File: config.mk
export PLATFORM = ihp-sg13g2
export DESIGN_NAME = bit_serializer
export DESIGN_NICKNAME = d
export VERILOG_FILES = /design/src/rtl/bit_serializer_pkg.sv /design/src/rtl/ser_hold_reg.sv /design/src/rtl/bit_serializer.sv
export SDC_FILE = /design/constraint.sdc
export NUM_CORES = 1
export LEC_CHECK = 0
export BUFFER_PORTS_ARGS = -buffer_cell sg13g2_buf_2
export CAP_MARGIN = 20
export CELL_PAD_IN_SITES_DETAIL_PLACEMENT = 1
export CELL_PAD_IN_SITES_GLOBAL_PLACEMENT = 1
export CORE_MARGIN = 24
export CORE_UTILIZATION = 42
export DETAILED_ROUTE_END_ITERATION = 7
export GPL_ROUTABILITY_DRIVEN = 0
export PLACE_DENSITY = 0.86
export SETUP_SLACK_MARGIN = 0.05
export SLEW_MARGIN = 20
export SYNTH_ARGS = -nofsm -noshare
export SYNTH_HDL_FRONTEND = slang
export SYNTH_SLANG_ARGS = --single-unit
export TNS_END_PERCENT = 50
File: constraint.sdc
create_clock -name clk -period 1.2 [get_ports clk]
set_clock_uncertainty 0.1 [all_clocks]
set_input_delay 0.06 -clock clk [delete_from_list [all_inputs] [get_ports clk]]
set_output_delay 0.06 -clock clk [all_outputs]
set_load 0.005 [all_outputs]
File: src/rtl/bit_serializer_pkg.sv
// Shared types and constants for the bit serializer slice.
package bit_serializer_pkg;

  localparam int unsigned WIDTH_DEFAULT = 8;

  typedef enum logic {
    IDLE  = 1'b0,
    SHIFT = 1'b1
  } ser_state_e;

endpackage

File: src/rtl/ser_hold_reg.sv
// One-entry valid/ready holding buffer feeding the serializer shift register.
module ser_hold_reg #(
  parameter int unsigned WIDTH = 8
) (
  input  logic             clk,
  input  logic             rst_n,
  input  logic [WIDTH-1:0] in_data,
  input  logic             in_valid,
  output logic             in_ready,
  input  logic             take,
  output logic [WIDTH-1:0] hold_data,
  output logic             hold_valid
);

  logic [WIDTH-1:0] data_q, data_d;
  logic             valid_q, valid_d;

  assign in_ready   = !valid_q;
  assign hold_data  = data_q;
  assign hold_valid = valid_q;

  // Accept and take are mutually exclusive: accept needs the buffer empty, take needs it full.
  always_comb begin
    data_d  = data_q;
    valid_d = valid_q;
    if (in_valid && in_ready) begin
      data_d  = in_data;
      valid_d = 1'b1;
    end else if (take) begin
      valid_d = 1'b0;
    end
  end

  always_ff @(posedge clk or negedge rst_n) begin
    if (!rst_n) begin
      data_q  <= '0;
      valid_q <= 1'b0;
    end else begin
      data_q  <= data_d;
      valid_q <= valid_d;
    end
  end

endmodule

File: src/rtl/bit_serializer.sv
// Parallel-to-serial converter with a one-word holding buffer and bit-rate strobe.
module bit_serializer
  import bit_serializer_pkg::*;
#(
  parameter int unsigned WIDTH     = WIDTH_DEFAULT,
  parameter bit          MSB_FIRST = 1'b1
) (
  input  logic             clk,
  input  logic             rst,
  input  logic [WIDTH-1:0] in_data,
  input  logic             in_valid,
  output logic             in_ready,
  input  logic             bit_en,
  output logic             dout,
  output logic             dout_valid,
  output logic             busy
);

  localparam int unsigned    CW   = $clog2(WIDTH);
  localparam logic [CW-1:0]  LAST = CW'(WIDTH - 1);

  ser_state_e       state_q, state_d;
  logic [WIDTH-1:0] sr_q, sr_d;
  logic [CW-1:0]    cnt_q, cnt_d;
  logic [WIDTH-1:0] hold_data;
  logic             hold_valid;
  logic             last_bit;
  logic             load;

  assign last_bit = (cnt_q == LAST);
  // Load from IDLE regardless of bit_en, or back-to-back when the last bit is consumed.
  assign load = hold_valid && ((state_q == IDLE) || (bit_en && last_bit));

  ser_hold_reg #(
    .WIDTH(WIDTH)
  ) u_hold (
    .clk       (clk),
    .rst_n     (rst),
    .in_data   (in_data),
    .in_valid  (in_valid),
    .in_ready  (in_ready),
    .take      (load),
    .hold_data (hold_data),
    .hold_valid(hold_valid)
  );

  always_ff @(posedge clk or negedge rst) begin
    if (!rst) begin
      state_q <= IDLE;
    end else begin
      state_q <= state_d;
    end
  end

  always_comb begin
    state_d = state_q;
    case (state_q)
      IDLE:    if (hold_valid) state_d = SHIFT;
      SHIFT:   if (bit_en && last_bit && !hold_valid) state_d = IDLE;
      default: state_d = IDLE;
    endcase
  end

  always_comb begin
    sr_d  = sr_q;
    cnt_d = cnt_q;
    if (load) begin
      sr_d  = hold_data;
      cnt_d = '0;
    end else if ((state_q == SHIFT) && bit_en) begin
      if (last_bit) begin
        sr_d  = '0;
        cnt_d = '0;
      end else begin
        sr_d  = MSB_FIRST ? (sr_q << 1) : (sr_q >> 1);
        cnt_d = cnt_q + CW'(1);
      end
    end
  end

  always_ff @(posedge clk or negedge rst) begin
    if (!rst) begin
      sr_q  <= '0;
      cnt_q <= '0;
    end else begin
      sr_q  <= sr_d;
      cnt_q <= cnt_d;
    end
  end

  always_comb begin
    dout       = 1'b0;
    dout_valid = 1'b0;
    if (state_q == SHIFT) begin
      dout_valid = 1'b1;
      dout       = MSB_FIRST ? sr_q[WIDTH-1] : sr_q[0];
    end
    busy = hold_valid || (state_q == SHIFT);
  end

endmodule

==> reports/metrics.sh, run 1 <==
OUTCOME='completed'
FINALHOLDVIOLATIONS=0
IO_BUF_COUNT=15
CRIT_PATH_END_KIND='flip-flop'
DIE_W_UM=116.4
SYNTH_XOR_AREA_FRAC=0.01476
DRC=0
FLOORPLAN.ROWS=17
SETUP_WS_NS=0.1488
WORSTHOLDPATHTYPE='primary input to flip-flop'
GRT_FIRST_PASS_WIRELENGTH_UM=6069
TIMING.FMAX_GHz=0.9513
NUM-NETS-FINAL=162
CTS_MAX_PATH_BUFFERS=2
CLOCK_SINK_COUNT=21
TIMING.SETUP.TNS_NS=0
MAXIMUM_NUMBER_OF_PINS_ON_ONE_NET_BEFORE_GLOBAL_ROUTE_REPAIR=9
SLEW_VIOL_FINAL=0
HOLD_PATH_STARTPOINT='bit_en'
BEGINNING_OF_THE_CRITICAL_PATH='cnt_q[0]$_DFFE_PN0P_'
YS_WARN_COUNT=1
TIMING.SLEW.HEADROOM=0.9126
SYN_TO_FINAL_GROWTH_PCT=16.33
DETAILEDPLACE.WORSTSLACK_NS=0.1781
FINAL_LAYOUT_SIZE_SUFFIX_GT1_FRAC=0.1589
POST-SYNTH-TOP-AREA-FRACTION=0.5231
REGISTER_AREA_SHARE_AFTER_SYNTHESIS=0.5231
INITIAL_ANTENNA_VIOLATION_COUNT=0
MAX-VDD-IR-DROP_uV=7102
REG2REG_SLACK_NS=0.15
COUNT_OF_UNIQUE_LIBRARY_CELLS_INSTANTIATED_BY_YOSYS=22
SYN_NETS=126
P_LEAK_nW=126.2
VIA_COUNT=871
MAX_SLEW.WORST_PIN.SLEW_NS=0.2193
FLOORPLAN.INITIALDENSITY=0.4490
TRITONCTS='built'
NETLIST.TOP_CELL.BY_AREA='dfrbpq_1'
CTS_ROOT_BUF='buf_2'
DRV.MAX_CAP_VIOLATION_COUNT=0
SETUP.WORST_PATH.CLASS='flip-flop to flip-flop'
CRITICAL_PATH.STARTPOINT_TYPE='flip-flop'
AREA_USED_BY_MULTI_INPUT_COMBINATIONAL_LOGIC_UM2=747.5
DRT_ITER0_DRC=53
SYNTH_SIMPLE_GATE_AREA_SHARE=0.2085
HPWL_UM=2699
POST_SYNTH_INSTANCE_AREA_MM2=0.001967
NUM_ANTENNA_CELLS=0
SYNTH.MUX.AREA_FRACTION=0.08395
CTS_BUFFERS=5
WL_PER_CELL_UM=23.57
POSTROUTEWIRELENGTH_UM=3559
SYNTH-COMPOUND-AREA-SHARE=0.07284
FINAL-SEQ-AREA_MM2=0.001031
FANOUT_VIOLATIONS=0
CLK_PIN_SLEW_NS=0.06
SETUP_REPAIR_AFTER_GLOBAL_ROUTING_MISSED_ITS_MARGIN='yes'
CTSHTREEMAXLEVEL=2
TOTAL_SETUP_BUFFERS_INSERTED_AFTER_CTS=0
POWER-PER-CELL-AREA_mW_PER_MM2=1014
FINAL.FILL_COUNT=302
CRIT_REQUIRED_NS=1.18
SYNTH.FF_LATCH_COUNT=21
POST_SYNTHESIS_CELL_COUNT=114
DIE_AREA_MM2=0.01356
SYNTH.AVG_CELL_AREA_UM2=17.25
CHIPHEIGHT_UM=116.4
MIN_PERIOD_NS=1.051
DESIGN.CORE.AREA_MM2=0.004380
PERIOD_SHARE=0.8760
NUMBER_OF_GLOBAL_ROUTE_VIAS_BEFORE_REPAIR=928
CRIT_FANOUT=8
DRT_FIRST_PASS_ITERS=4
CLOCK_LATENCY_NS=0.20
POST_DRT_VIA_CELL_RATIO=5.768
GLOBAL_ROUTE.OVERFLOW_TOTAL=0
GLOBAL_ROUTE.USAGE.TOTAL=0.04070
POSTROUTEANTENNANETS=0
FIN_HOLD_WS_NS=0.01467
SYNTH_COMB_AREA_LEADER='simple AND/OR/NAND/NOR gates'
WORST_R2R_STARTPOINT='cnt_q[0]$_DFFE_PN0P_'
SYNTH_TOP_CELLS_BY_AREA='dfrbpq_1 52%, mux2_1 7.4%, nor2_1 6.6%'
FINALSETUPVIOLATIONS=0
TOP_LEVEL_PORTS=16
TAPCELLCOUNT=0
CRIT_ARRIVAL_NS=1.04
[path summary, 6_finish.rpt]
check                                                   to  depth (start not counted)
hold / removal                        cnt_q[2]$_DFFE_PN0P_                          3
setup / recovery                         state_q$_DFF_PN0_                          5
max in group asynchronous  u_hold.hold_data[4]$_DFFE_PN0P_                          3
hold reg to reg                        sr_q[0]$_DFFE_PN0P_                          1
setup reg to reg                         state_q$_DFF_PN0_                          5
min in group asynchronous              sr_q[0]$_DFFE_PN0P_                          2
[metal layers]
metal / up-vias / global-route usage / routed length [µm] / share of wire
Metal3: 12 / 0.05538 / 1460 / 0.41
Metal2: 397 / 0.1146 / 2051 / 0.58
Metal4: 0 / 0 / 48 / 0.013
Metal1: 462 / - / - / -
Metal5: - / 0 / 0 / 0
[per-stage QoR]
step	instances	utilization	cell area [µm²]	power [mW]
6_report	151	0.5224	2288	2.319
5_1_grt	151	0.5224	2288	2.464
4_1_cts	151	0.5220	2286	2.332
3_5_place_dp	134	0.4739	2076	2.071
3_3_place_gp	134	0.4739	2076	2.024
2_1_floorplan	114	-	1967	1.927
[flip-flops by register name, indices dropped and copies added, names as in the netlist]
name,count
u_hold.hold_valid,1
cnt_q,3
state_q,1
u_hold.hold_data,8
sr_q,8
[cell families (layout without fill, tap and decap cells)]
group / count (synthesis) / count (layout)
AOI/OAI and AO/OA: 14 / 14
buffers and inverters: 21 / 58
and+or+nand+nor: 47 / 47
muxes: 9 / 9
xor gates and xnor gates: 2 / 2
DFF: 21 / 21
[synth_stat cells]
library cell and number:
nand3_1 8, xor2_1 1, nor2b_1 1, dfrbpq_1 21, a21oi_1 7, mux2_2 1
buf_8 2, or3_1 7, buf_2 1, o21ai_1 2, nor2_1 18, buf_4 4
a21oi_2 1, nand4_1 2, a21o_1 2, xnor2_1 1, and3_1 1, nand2b_1 1
inv_1 14, mux2_1 8, nand2_1 9, a22oi_1 2
[cell type report]
cell class                      count  area share
Clock buffer                        5     0.01983
Timing Repair Buffer               36      0.1626
Inverter                           14     0.03331
Sequential cell                    21      0.4504
Multi-Input combinational cell     72      0.3267
Clock inverter                      3    0.007137
[worst max-delay path, stage by stage, from the launching register on]
cell and delay, ns:
dfrbpq_1 0.26, nand4_1 0.13, buf_1 0.15, buf_1 0.11
buf_1 0.08, a21o_1 0.11
[power by group]
group          switching, mW  internal [mW]  total, mW
Combinational          0.266          0.310      0.575
Sequential             0.135           1.36       1.49
Clock                  0.158         0.0909      0.249
Total                  0.558           1.76       2.32
[repair_timing]
action                                  4_1_cts  5_1_grt
endpoints found under the hold margin        10        0
resized for setup                             1        1
hold buffers                                  9        0
gates cloned                                  0        0
endpoints found under the setup margin        1        3
[layout by cell type (no fill, tap or decap), types with 2 or more instances in the layout]
| master | n |
|---|---|
| buf_2 | 21 |
| a21oi_1 | 7 |
| or3_1 | 7 |
| a21o_1 | 2 |
| dfrbpq_1 | 20 |
| nand2_1 | 9 |
| nand3_1 | 8 |
| nor2_1 | 18 |
| mux2_1 | 8 |
| nand4_1 | 2 |
| a22oi_1 | 2 |
| o21ai_1 | 2 |
| dlygate4sd3_1 | 9 |
| inv_1 | 17 |
| buf_1 | 11 |
(Power assumes the default switching activity.)
==> run 2: changes to the inputs <==
Settings changed: CTS_CLUSTER_DIAMETER from default to 200, RECOVER_POWER from default to 100.
==> reports/metrics.sh, run 2 (synthesis gave the netlist of run 1 again) <==
POSTROUTEWIRELENGTH_UM=3550  # -0.25%
CLOCK_LATENCY_NS=0.20  # about the same
INITIAL_ANTENNA_VIOLATION_COUNT=0  # unchanged
TOTAL_SWITCHING_POWER_mW=0.5544  # -0.71%
GLOBAL_ROUTE.OVERFLOW_TOTAL=0  # unchanged
CLOCK_SINK_COUNT=21  # unchanged
TIMING.SETUP.TNS_NS=0  # unchanged
GLOBAL_ROUTE.USAGE.TOTAL=0.04070  # unchanged
POST_DRT_VIA_CELL_RATIO=5.815  # +0.80%
DESIGN.CORE.AREA_MM2=0.004380  # unchanged
SLEW_VIOL_FINAL=0  # unchanged
P_LEAK_nW=126.5  # +0.26%
CRITICAL_PATH.STARTPOINT_TYPE='flip-flop'
FANOUT_VIOLATIONS=0  # unchanged
FINALSETUPVIOLATIONS=0  # unchanged
WL_PER_CELL_UM=23.51  # -0.25%
POWER.SEQUENTIAL.FRACTION=0.648  # +0.003
FINAL_LAYOUT_SIZE_SUFFIX_GT1_FRAC=0.1192  # -0.03974
SETUP_REPAIR_AFTER_GLOBAL_ROUTING_MISSED_ITS_MARGIN='yes'
PERIOD_SHARE=0.8679  # -0.008155
DRT_ITER0_DRC=56  # +5.7%
CRIT_PATH_END_KIND='flip-flop'
IO_BUF_COUNT=15  # unchanged
POSTROUTEANTENNANETS=0  # unchanged
DIE_W_UM=116.4  # unchanged
MAX-VDD-IR-DROP_uV=7115  # +0.18%
MAX_SLEW.WORST_PIN.SLEW_NS=0.2195  # +0.0002694 ns
NUM-NETS-FINAL=162  # unchanged
COMMONEST_CELLS_AFTER_ROUTING_FILL_AND_TAPS_ASIDE='20 x dfrbpq_1, 18 x nor2_1, 17 x inv_1'
CLK_PIN_SLEW_NS=0.06  # about the same
TOP_LEVEL_PORTS=16  # unchanged
VIA_COUNT=878  # +0.80%
FINALHOLDVIOLATIONS=0  # unchanged
MAXIMUM_NUMBER_OF_PINS_ON_ONE_NET_BEFORE_GLOBAL_ROUTE_REPAIR=9  # unchanged
TIMING.FMAX_GHz=0.9602  # +0.94%
CTS_ROOT_BUF='buf_2'
FLOORPLAN.INITIALDENSITY=0.4490  # unchanged
SWITCHING_SHARE=0.2403  # -0.0004874
CRIT_FANOUT=8  # unchanged
SETUP.WORST_PATH.CLASS='flip-flop to flip-flop'
HPWL_UM=2699  # unchanged
CRIT_ARRIVAL_NS=1.03  # about the same
TOTAL_SETUP_BUFFERS_INSERTED_AFTER_CTS=0  # unchanged
NUM_ANTENNA_CELLS=0  # unchanged
DRV.MAX_CAP_VIOLATION_COUNT=0  # unchanged
TRITONCTS='built'
INSTANCES_NO_FILL=151  # unchanged
FINAL_COMMON_CELL='dfrbpq_1'
CTS_MAX_PATH_BUFFERS=2  # unchanged
TAPCELLCOUNT=0  # unchanged
POWER-PER-CELL-AREA_mW_PER_MM2=1015  # +0.12%
FLOORPLAN.ROWS=17  # unchanged
OUTCOME='completed'
INTERNAL_POWER_mW=1.753  # -0.45%
DRT_FIRST_PASS_ITERS=4  # unchanged
WORSTHOLDPATHTYPE='primary input to flip-flop'
FINAL.FILL_COUNT=304  # +0.66%
CTS_BUFFERS=5  # unchanged
CHIPHEIGHT_UM=116.4  # unchanged
NUMBER_OF_GLOBAL_ROUTE_VIAS_BEFORE_REPAIR=928  # unchanged
MIN_PERIOD_NS=1.041  # -0.009786 ns
SYN_TO_FINAL_GROWTH_PCT=15.59
CRIT_REQUIRED_NS=1.18  # about the same
POWER.TOTAL_mW=2.307  # -0.51%
CTSHTREEMAXLEVEL=2  # unchanged
TIMING.SLEW.HEADROOM=0.9124  # about the same
DIE_AREA_MM2=0.01356  # unchanged
POST-PLACE-CELLS=134  # unchanged
GRT_FIRST_PASS_WIRELENGTH_UM=6069  # unchanged
DRC=0  # unchanged
COMBINATIONALPOWERSHARE=0.245  # -0.003
PWR-SHARE-CLK=0.108  # about the same
run 2: changes by cell type in the layout (fill, tap and decap cells not counted):
cell and change:
a21oi_1 +1, buf_1 +5, buf_2 -5, a21oi_2 -1
run 2: what timing repair did:
item | CTS | global route
gates resized for setup | 1 | 1
hold buffers | 9 | 0
endpoints found under the hold margin | 10 | 0
setup endpoints to repair | 1 | 3
run 2: power by group through the flow:
| stage | Sequential [mW] | Combinational (mW) | Clock [mW] |
|---|---|---|---|
| 2_1_floorplan | 1.46 | 0.464 | 0 |
| 3_3_place_gp | 1.50 | 0.526 | 0 |
| 3_5_place_dp | 1.51 | 0.556 | 0 |
| 4_1_cts | 1.50 | 0.580 | 0.255 |
| 5_1_grt | 1.52 | 0.641 | 0.287 |
| 6_report | 1.49 | 0.564 | 0.249 |
run 2: worst paths after layout:
kind / from / to / slack, ns / cells after the start
min in group asynchronous: rst / sr_q[0]$_DFFE_PN0P_ / 0.45 / 2
max in group asynchronous: rst / u_hold.hold_data[4]$_DFFE_PN0P_ / 0.26 / 3
max: cnt_q[0]$_DFFE_PN0P_ / state_q$_DFF_PN0_ / 0.16 / 5
min: bit_en / cnt_q[2]$_DFFE_PN0P_ / 0.01 / 3
max reg2reg: cnt_q[0]$_DFFE_PN0P_ / state_q$_DFF_PN0_ / 0.16 / 5
min reg2reg: u_hold.hold_data[0]$_DFFE_PN0P_ / sr_q[0]$_DFFE_PN0P_ / 0.22 / 1
run 2: routing by layer:
layer   wire [µm]  share of wire  GRT usage  up-vias
Metal5          0              0          0        -
Metal1          -              -          -      462
Metal3       1451           0.41    0.05538       17
Metal4         59          0.017          0        0
Metal2       2039           0.57     0.1146      399
run 2: per-stage QoR:
| stage | util | worst slack (ns) | area (µm²) | hold slack [ns] |
|---|---|---|---|---|
| after detailed placement | 0.4739 | 0.1781 | 2076 | 0.1518 |
| after global placement | 0.4739 | 0.2162 | 2076 | 0.1493 |
| after floorplan | - | 0.3725 | 1967 | 0.05701 |
| after CTS | 0.5220 | 0.08228 | 2286 | 0.01153 |
| final | 0.5191 | 0.1586 | 2273 | 0.01436 |
| after global routing | 0.5191 | 0.04766 | 2273 | 0.003666 |
run 2: area by class of cell:
cell class	count	area (µm²)	area share
Clock inverter	3	16.33	0.007183
Timing Repair Buffer	36	362.9	0.1596
Multi-Input combinational cell	72	742.1	0.3264
Inverter	14	76.20	0.03352
Sequential cell	21	1031	0.4533
Clock buffer	5	45.36	0.01995
run 2: worst max-delay path: stages (launching register included):
cell      delay, ns
dfrbpq_1       0.26
nand4_1        0.13
buf_1          0.15
buf_1          0.10
buf_1          0.07
a21o_1         0.11
==> run 3: changes to the inputs <==
Settings changed: REMOVE_ABC_BUFFERS from default to 1.
==> reports/metrics.sh, run 3 (synthesis gave the netlist of run 1 again) <==
CRITICAL_PATH.STARTPOINT_TYPE='flip-flop'
CRIT_PATH_END_KIND='output port'
P_LEAK_nW=129.4  # +2.3%
POST_DRT_VIA_CELL_RATIO=5.722  # -1.6%
POST-PLACE-CELLS=133  # -0.75%
WORST_R2R_STARTPOINT='u_hold.hold_valid$_DFFE_PN0P_'
SWITCHING_SHARE=0.2479  # +0.007614
CTS_MAX_PATH_BUFFERS=2  # unchanged
DRT_FIRST_PASS_ITERS=4  # unchanged
TIMING.SLEW.HEADROOM=0.9070  # -0.005478
BEGINNING_OF_THE_CRITICAL_PATH='state_q$_DFF_PN0_'
POSTROUTEANTENNANETS=0  # unchanged
SYN_TO_FINAL_GROWTH_PCT=15.77
GRT_FIRST_PASS_WIRELENGTH_UM=6048  # -0.35%
DIE_AREA_MM2=0.01356  # unchanged
FANOUT_VIOLATIONS=0  # unchanged
FLOORPLAN.ROWS=17  # unchanged
DESIGN.CORE.AREA_MM2=0.004380  # unchanged
MAXIMUM_NUMBER_OF_PINS_ON_ONE_NET_BEFORE_GLOBAL_ROUTE_REPAIR=9  # unchanged
CRIT_REQUIRED_NS=1.04  # -0.14 ns
MAX-VDD-IR-DROP_uV=5790  # -19%
POSTROUTEWIRELENGTH_UM=3780  # +6.5%
TOTAL_SWITCHING_POWER_mW=0.5778  # +4.2%
TIMING.SETUP.TNS_NS=0  # unchanged
FINAL_LAYOUT_SIZE_SUFFIX_GT1_FRAC=0.09934  # -0.01987
REG2REG_SLACK_NS=0.15  # about the same
NUMBER_OF_GLOBAL_ROUTE_VIAS_BEFORE_REPAIR=910  # -1.9%
FINAL_COMMON_CELL='dfrbpq_1'
AREA_USED_BY_MULTI_INPUT_COMBINATIONAL_LOGIC_UM2=740.3  # -0.24%
VIA_COUNT=864  # -1.6%
SLEW_VIOL_FINAL=0  # unchanged
INSTANCES_NO_FILL=151  # unchanged
CTS_BUFFERS=5  # unchanged
CRIT_ARRIVAL_NS=0.90  # -0.13 ns
ROUTEDLENGTHMETAL2_UM=2318  # +14%
INTERNAL_POWER_mW=1.753  # about the same
FINALHOLDVIOLATIONS=0  # unchanged
NUM_ANTENNA_CELLS=0  # unchanged
FLOORPLAN.INITIALDENSITY=0.4490  # unchanged
DRV.MAX_CAP_VIOLATION_COUNT=0  # unchanged
ENDPOINT='busy'
CTSHTREEMAXLEVEL=2  # unchanged
FINAL-SEQ-AREA_MM2=0.001029  # -0.18%
DRC=0  # unchanged
PWR-SHARE-CLK=0.108  # about the same
CTS_RESIZED=0  # -1
METAL3ROUTEDLENGTH_UM=1430  # -1.4%
TRITONCTS='built'
NUM-NETS-FINAL=162  # unchanged
TAPCELLCOUNT=0  # unchanged
R2R_END='sr_q[1]$_DFFE_PN0P_'
COMBINATIONALPOWERSHARE=0.250  # +0.005
CLK_PIN_SLEW_NS=0.07  # about the same
FINALSETUPVIOLATIONS=0  # unchanged
SETUP.WORST_PATH.CLASS='flip-flop to output port'
CRIT_FANOUT=7  # -1
CLOCK_LATENCY_NS=0.21  # about the same
FINAL.FILL_COUNT=293  # -3.6%
POWER-PER-CELL-AREA_mW_PER_MM2=1023  # +0.85%
CLOCK_SINK_COUNT=21  # unchanged
WORSTHOLDPATHTYPE='primary input to flip-flop'
DRT_ITER0_DRC=37  # -34%
TOTAL_SETUP_BUFFERS_INSERTED_AFTER_CTS=0  # unchanged
MIN_PERIOD_NS=1.060  # +0.01850 ns
PERIOD_SHARE=0.8833  # +0.01542
INITIAL_ANTENNA_VIOLATION_COUNT=0  # unchanged
GLOBAL_ROUTE.OVERFLOW_TOTAL=0  # unchanged
IO_BUF_COUNT=15  # unchanged
HPWL_UM=2649  # -1.9%
WL_PER_CELL_UM=25.03  # +6.5%
SETUP_REPAIR_AFTER_GLOBAL_ROUTING_MISSED_ITS_MARGIN='yes'
TOP_LEVEL_PORTS=16  # unchanged
GLOBAL_ROUTE.USAGE.TOTAL=0.04062  # -0.00007399
METAL4WIRELENGTH_UM=31  # -47%
CTS_ROOT_BUF='buf_2'
TIMING.FMAX_GHz=0.9435  # -1.7%
TIMING.REG2REG.WORST_PATH_DEPTH=4  # -1
OUTCOME='completed'
POWER.SEQUENTIAL.FRACTION=0.643  # -0.005
COMMONEST_CELLS_AFTER_ROUTING_FILL_AND_TAPS_ASIDE='21 x dfrbpq_1, 18 x nor2_1, 17 x inv_1'
MAX_SLEW.WORST_PIN.SLEW_NS=0.2333  # +0.01373 ns
DIE_W_UM=116.4  # unchanged
POWER.TOTAL_mW=2.331  # +1.0%
CHIPHEIGHT_UM=116.4  # unchanged
==> run 3: cell types whose count changed in the layout (fill, tap and decap cells not counted), sizes merged <==
cell	change
dlygate4sd3	+1
buf	-1
==> run 3: critical path, cell delays in order (launching register included) <==
cell and delay [ns]:
dfrbpq_1 0.25, buf_1 0.14, nor2_1 0.16, inv_1 0.06, buf_1 0.08
==> run 3: final cells by class <==
cell class | count | share of cell area
clock inverter | 3 | 0.007171
inverter | 14 | 0.03347
clock buffer | 5 | 0.01992
multi-input combinational | 72 | 0.3251
sequential | 21 | 0.4518
timing repair buffer | 36 | 0.1626
==> run 3: through the flow <==
| step | hold slack [ns] | utilization | worst slack, ns | instance area [µm²] |
|---|---|---|---|---|
| global route | 0.01265 | 0.5199 | 0.02432 | 2277 |
| floorplan | 0.05701 | - | 0.1818 | 1853 |
| CTS | 0.04190 | 0.5236 | 0.1339 | 2293 |
| global placement | 0.1491 | 0.4722 | 0.2405 | 2068 |
| detailed placement | 0.1510 | 0.4722 | 0.1949 | 2068 |
| finish | 0.04759 | 0.5199 | 0.1401 | 2277 |
==> run 3: worst min-delay path by stage <==
stage | from | endpoint | slack, ns | cells after the start
5_1_grt | in_valid | u_hold.hold_data[7]$_DFFE_PN0P_ | 0.01 | 3
2_1_floorplan | rst | cnt_q[0]$_DFFE_PN0P_ | 0.06 | 0
3_3_place_gp | in_data[5] | u_hold.hold_data[5]$_DFFE_PN0P_ | 0.15 | 2
6_report | in_valid | u_hold.hold_data[7]$_DFFE_PN0P_ | 0.05 | 3
4_1_cts | in_valid | u_hold.hold_data[7]$_DFFE_PN0P_ | 0.04 | 3
3_5_place_dp | in_data[6] | u_hold.hold_data[6]$_DFFE_PN0P_ | 0.15 | 2
==> run 3: power groups by stage <==
stage	Sequential (mW)	Clock (mW)	Combinational [mW]
after floorplan	1.48	0	0.383
after global placement	1.50	0	0.524
after detailed placement	1.51	0	0.558
after CTS	1.50	0.260	0.581
after global routing	1.52	0.293	0.657
final	1.50	0.251	0.582
==> run 3: timing repair <==
action | CTS | global route
hold buffers | 10 | 0
endpoints found under the hold margin | 14 | 0
setup endpoints to repair | 0 | 2
==> run 3: layer usage <==
layer | track usage | part of all wire | vias to the layer above
Metal1 | - | - | 463
Metal2 | 0.1187 | 0.61 | 393
Metal3 | 0.05200 | 0.38 | 8
Metal4 | 0 | 0.0082 | 0
Metal5 | 0 | 0 | -
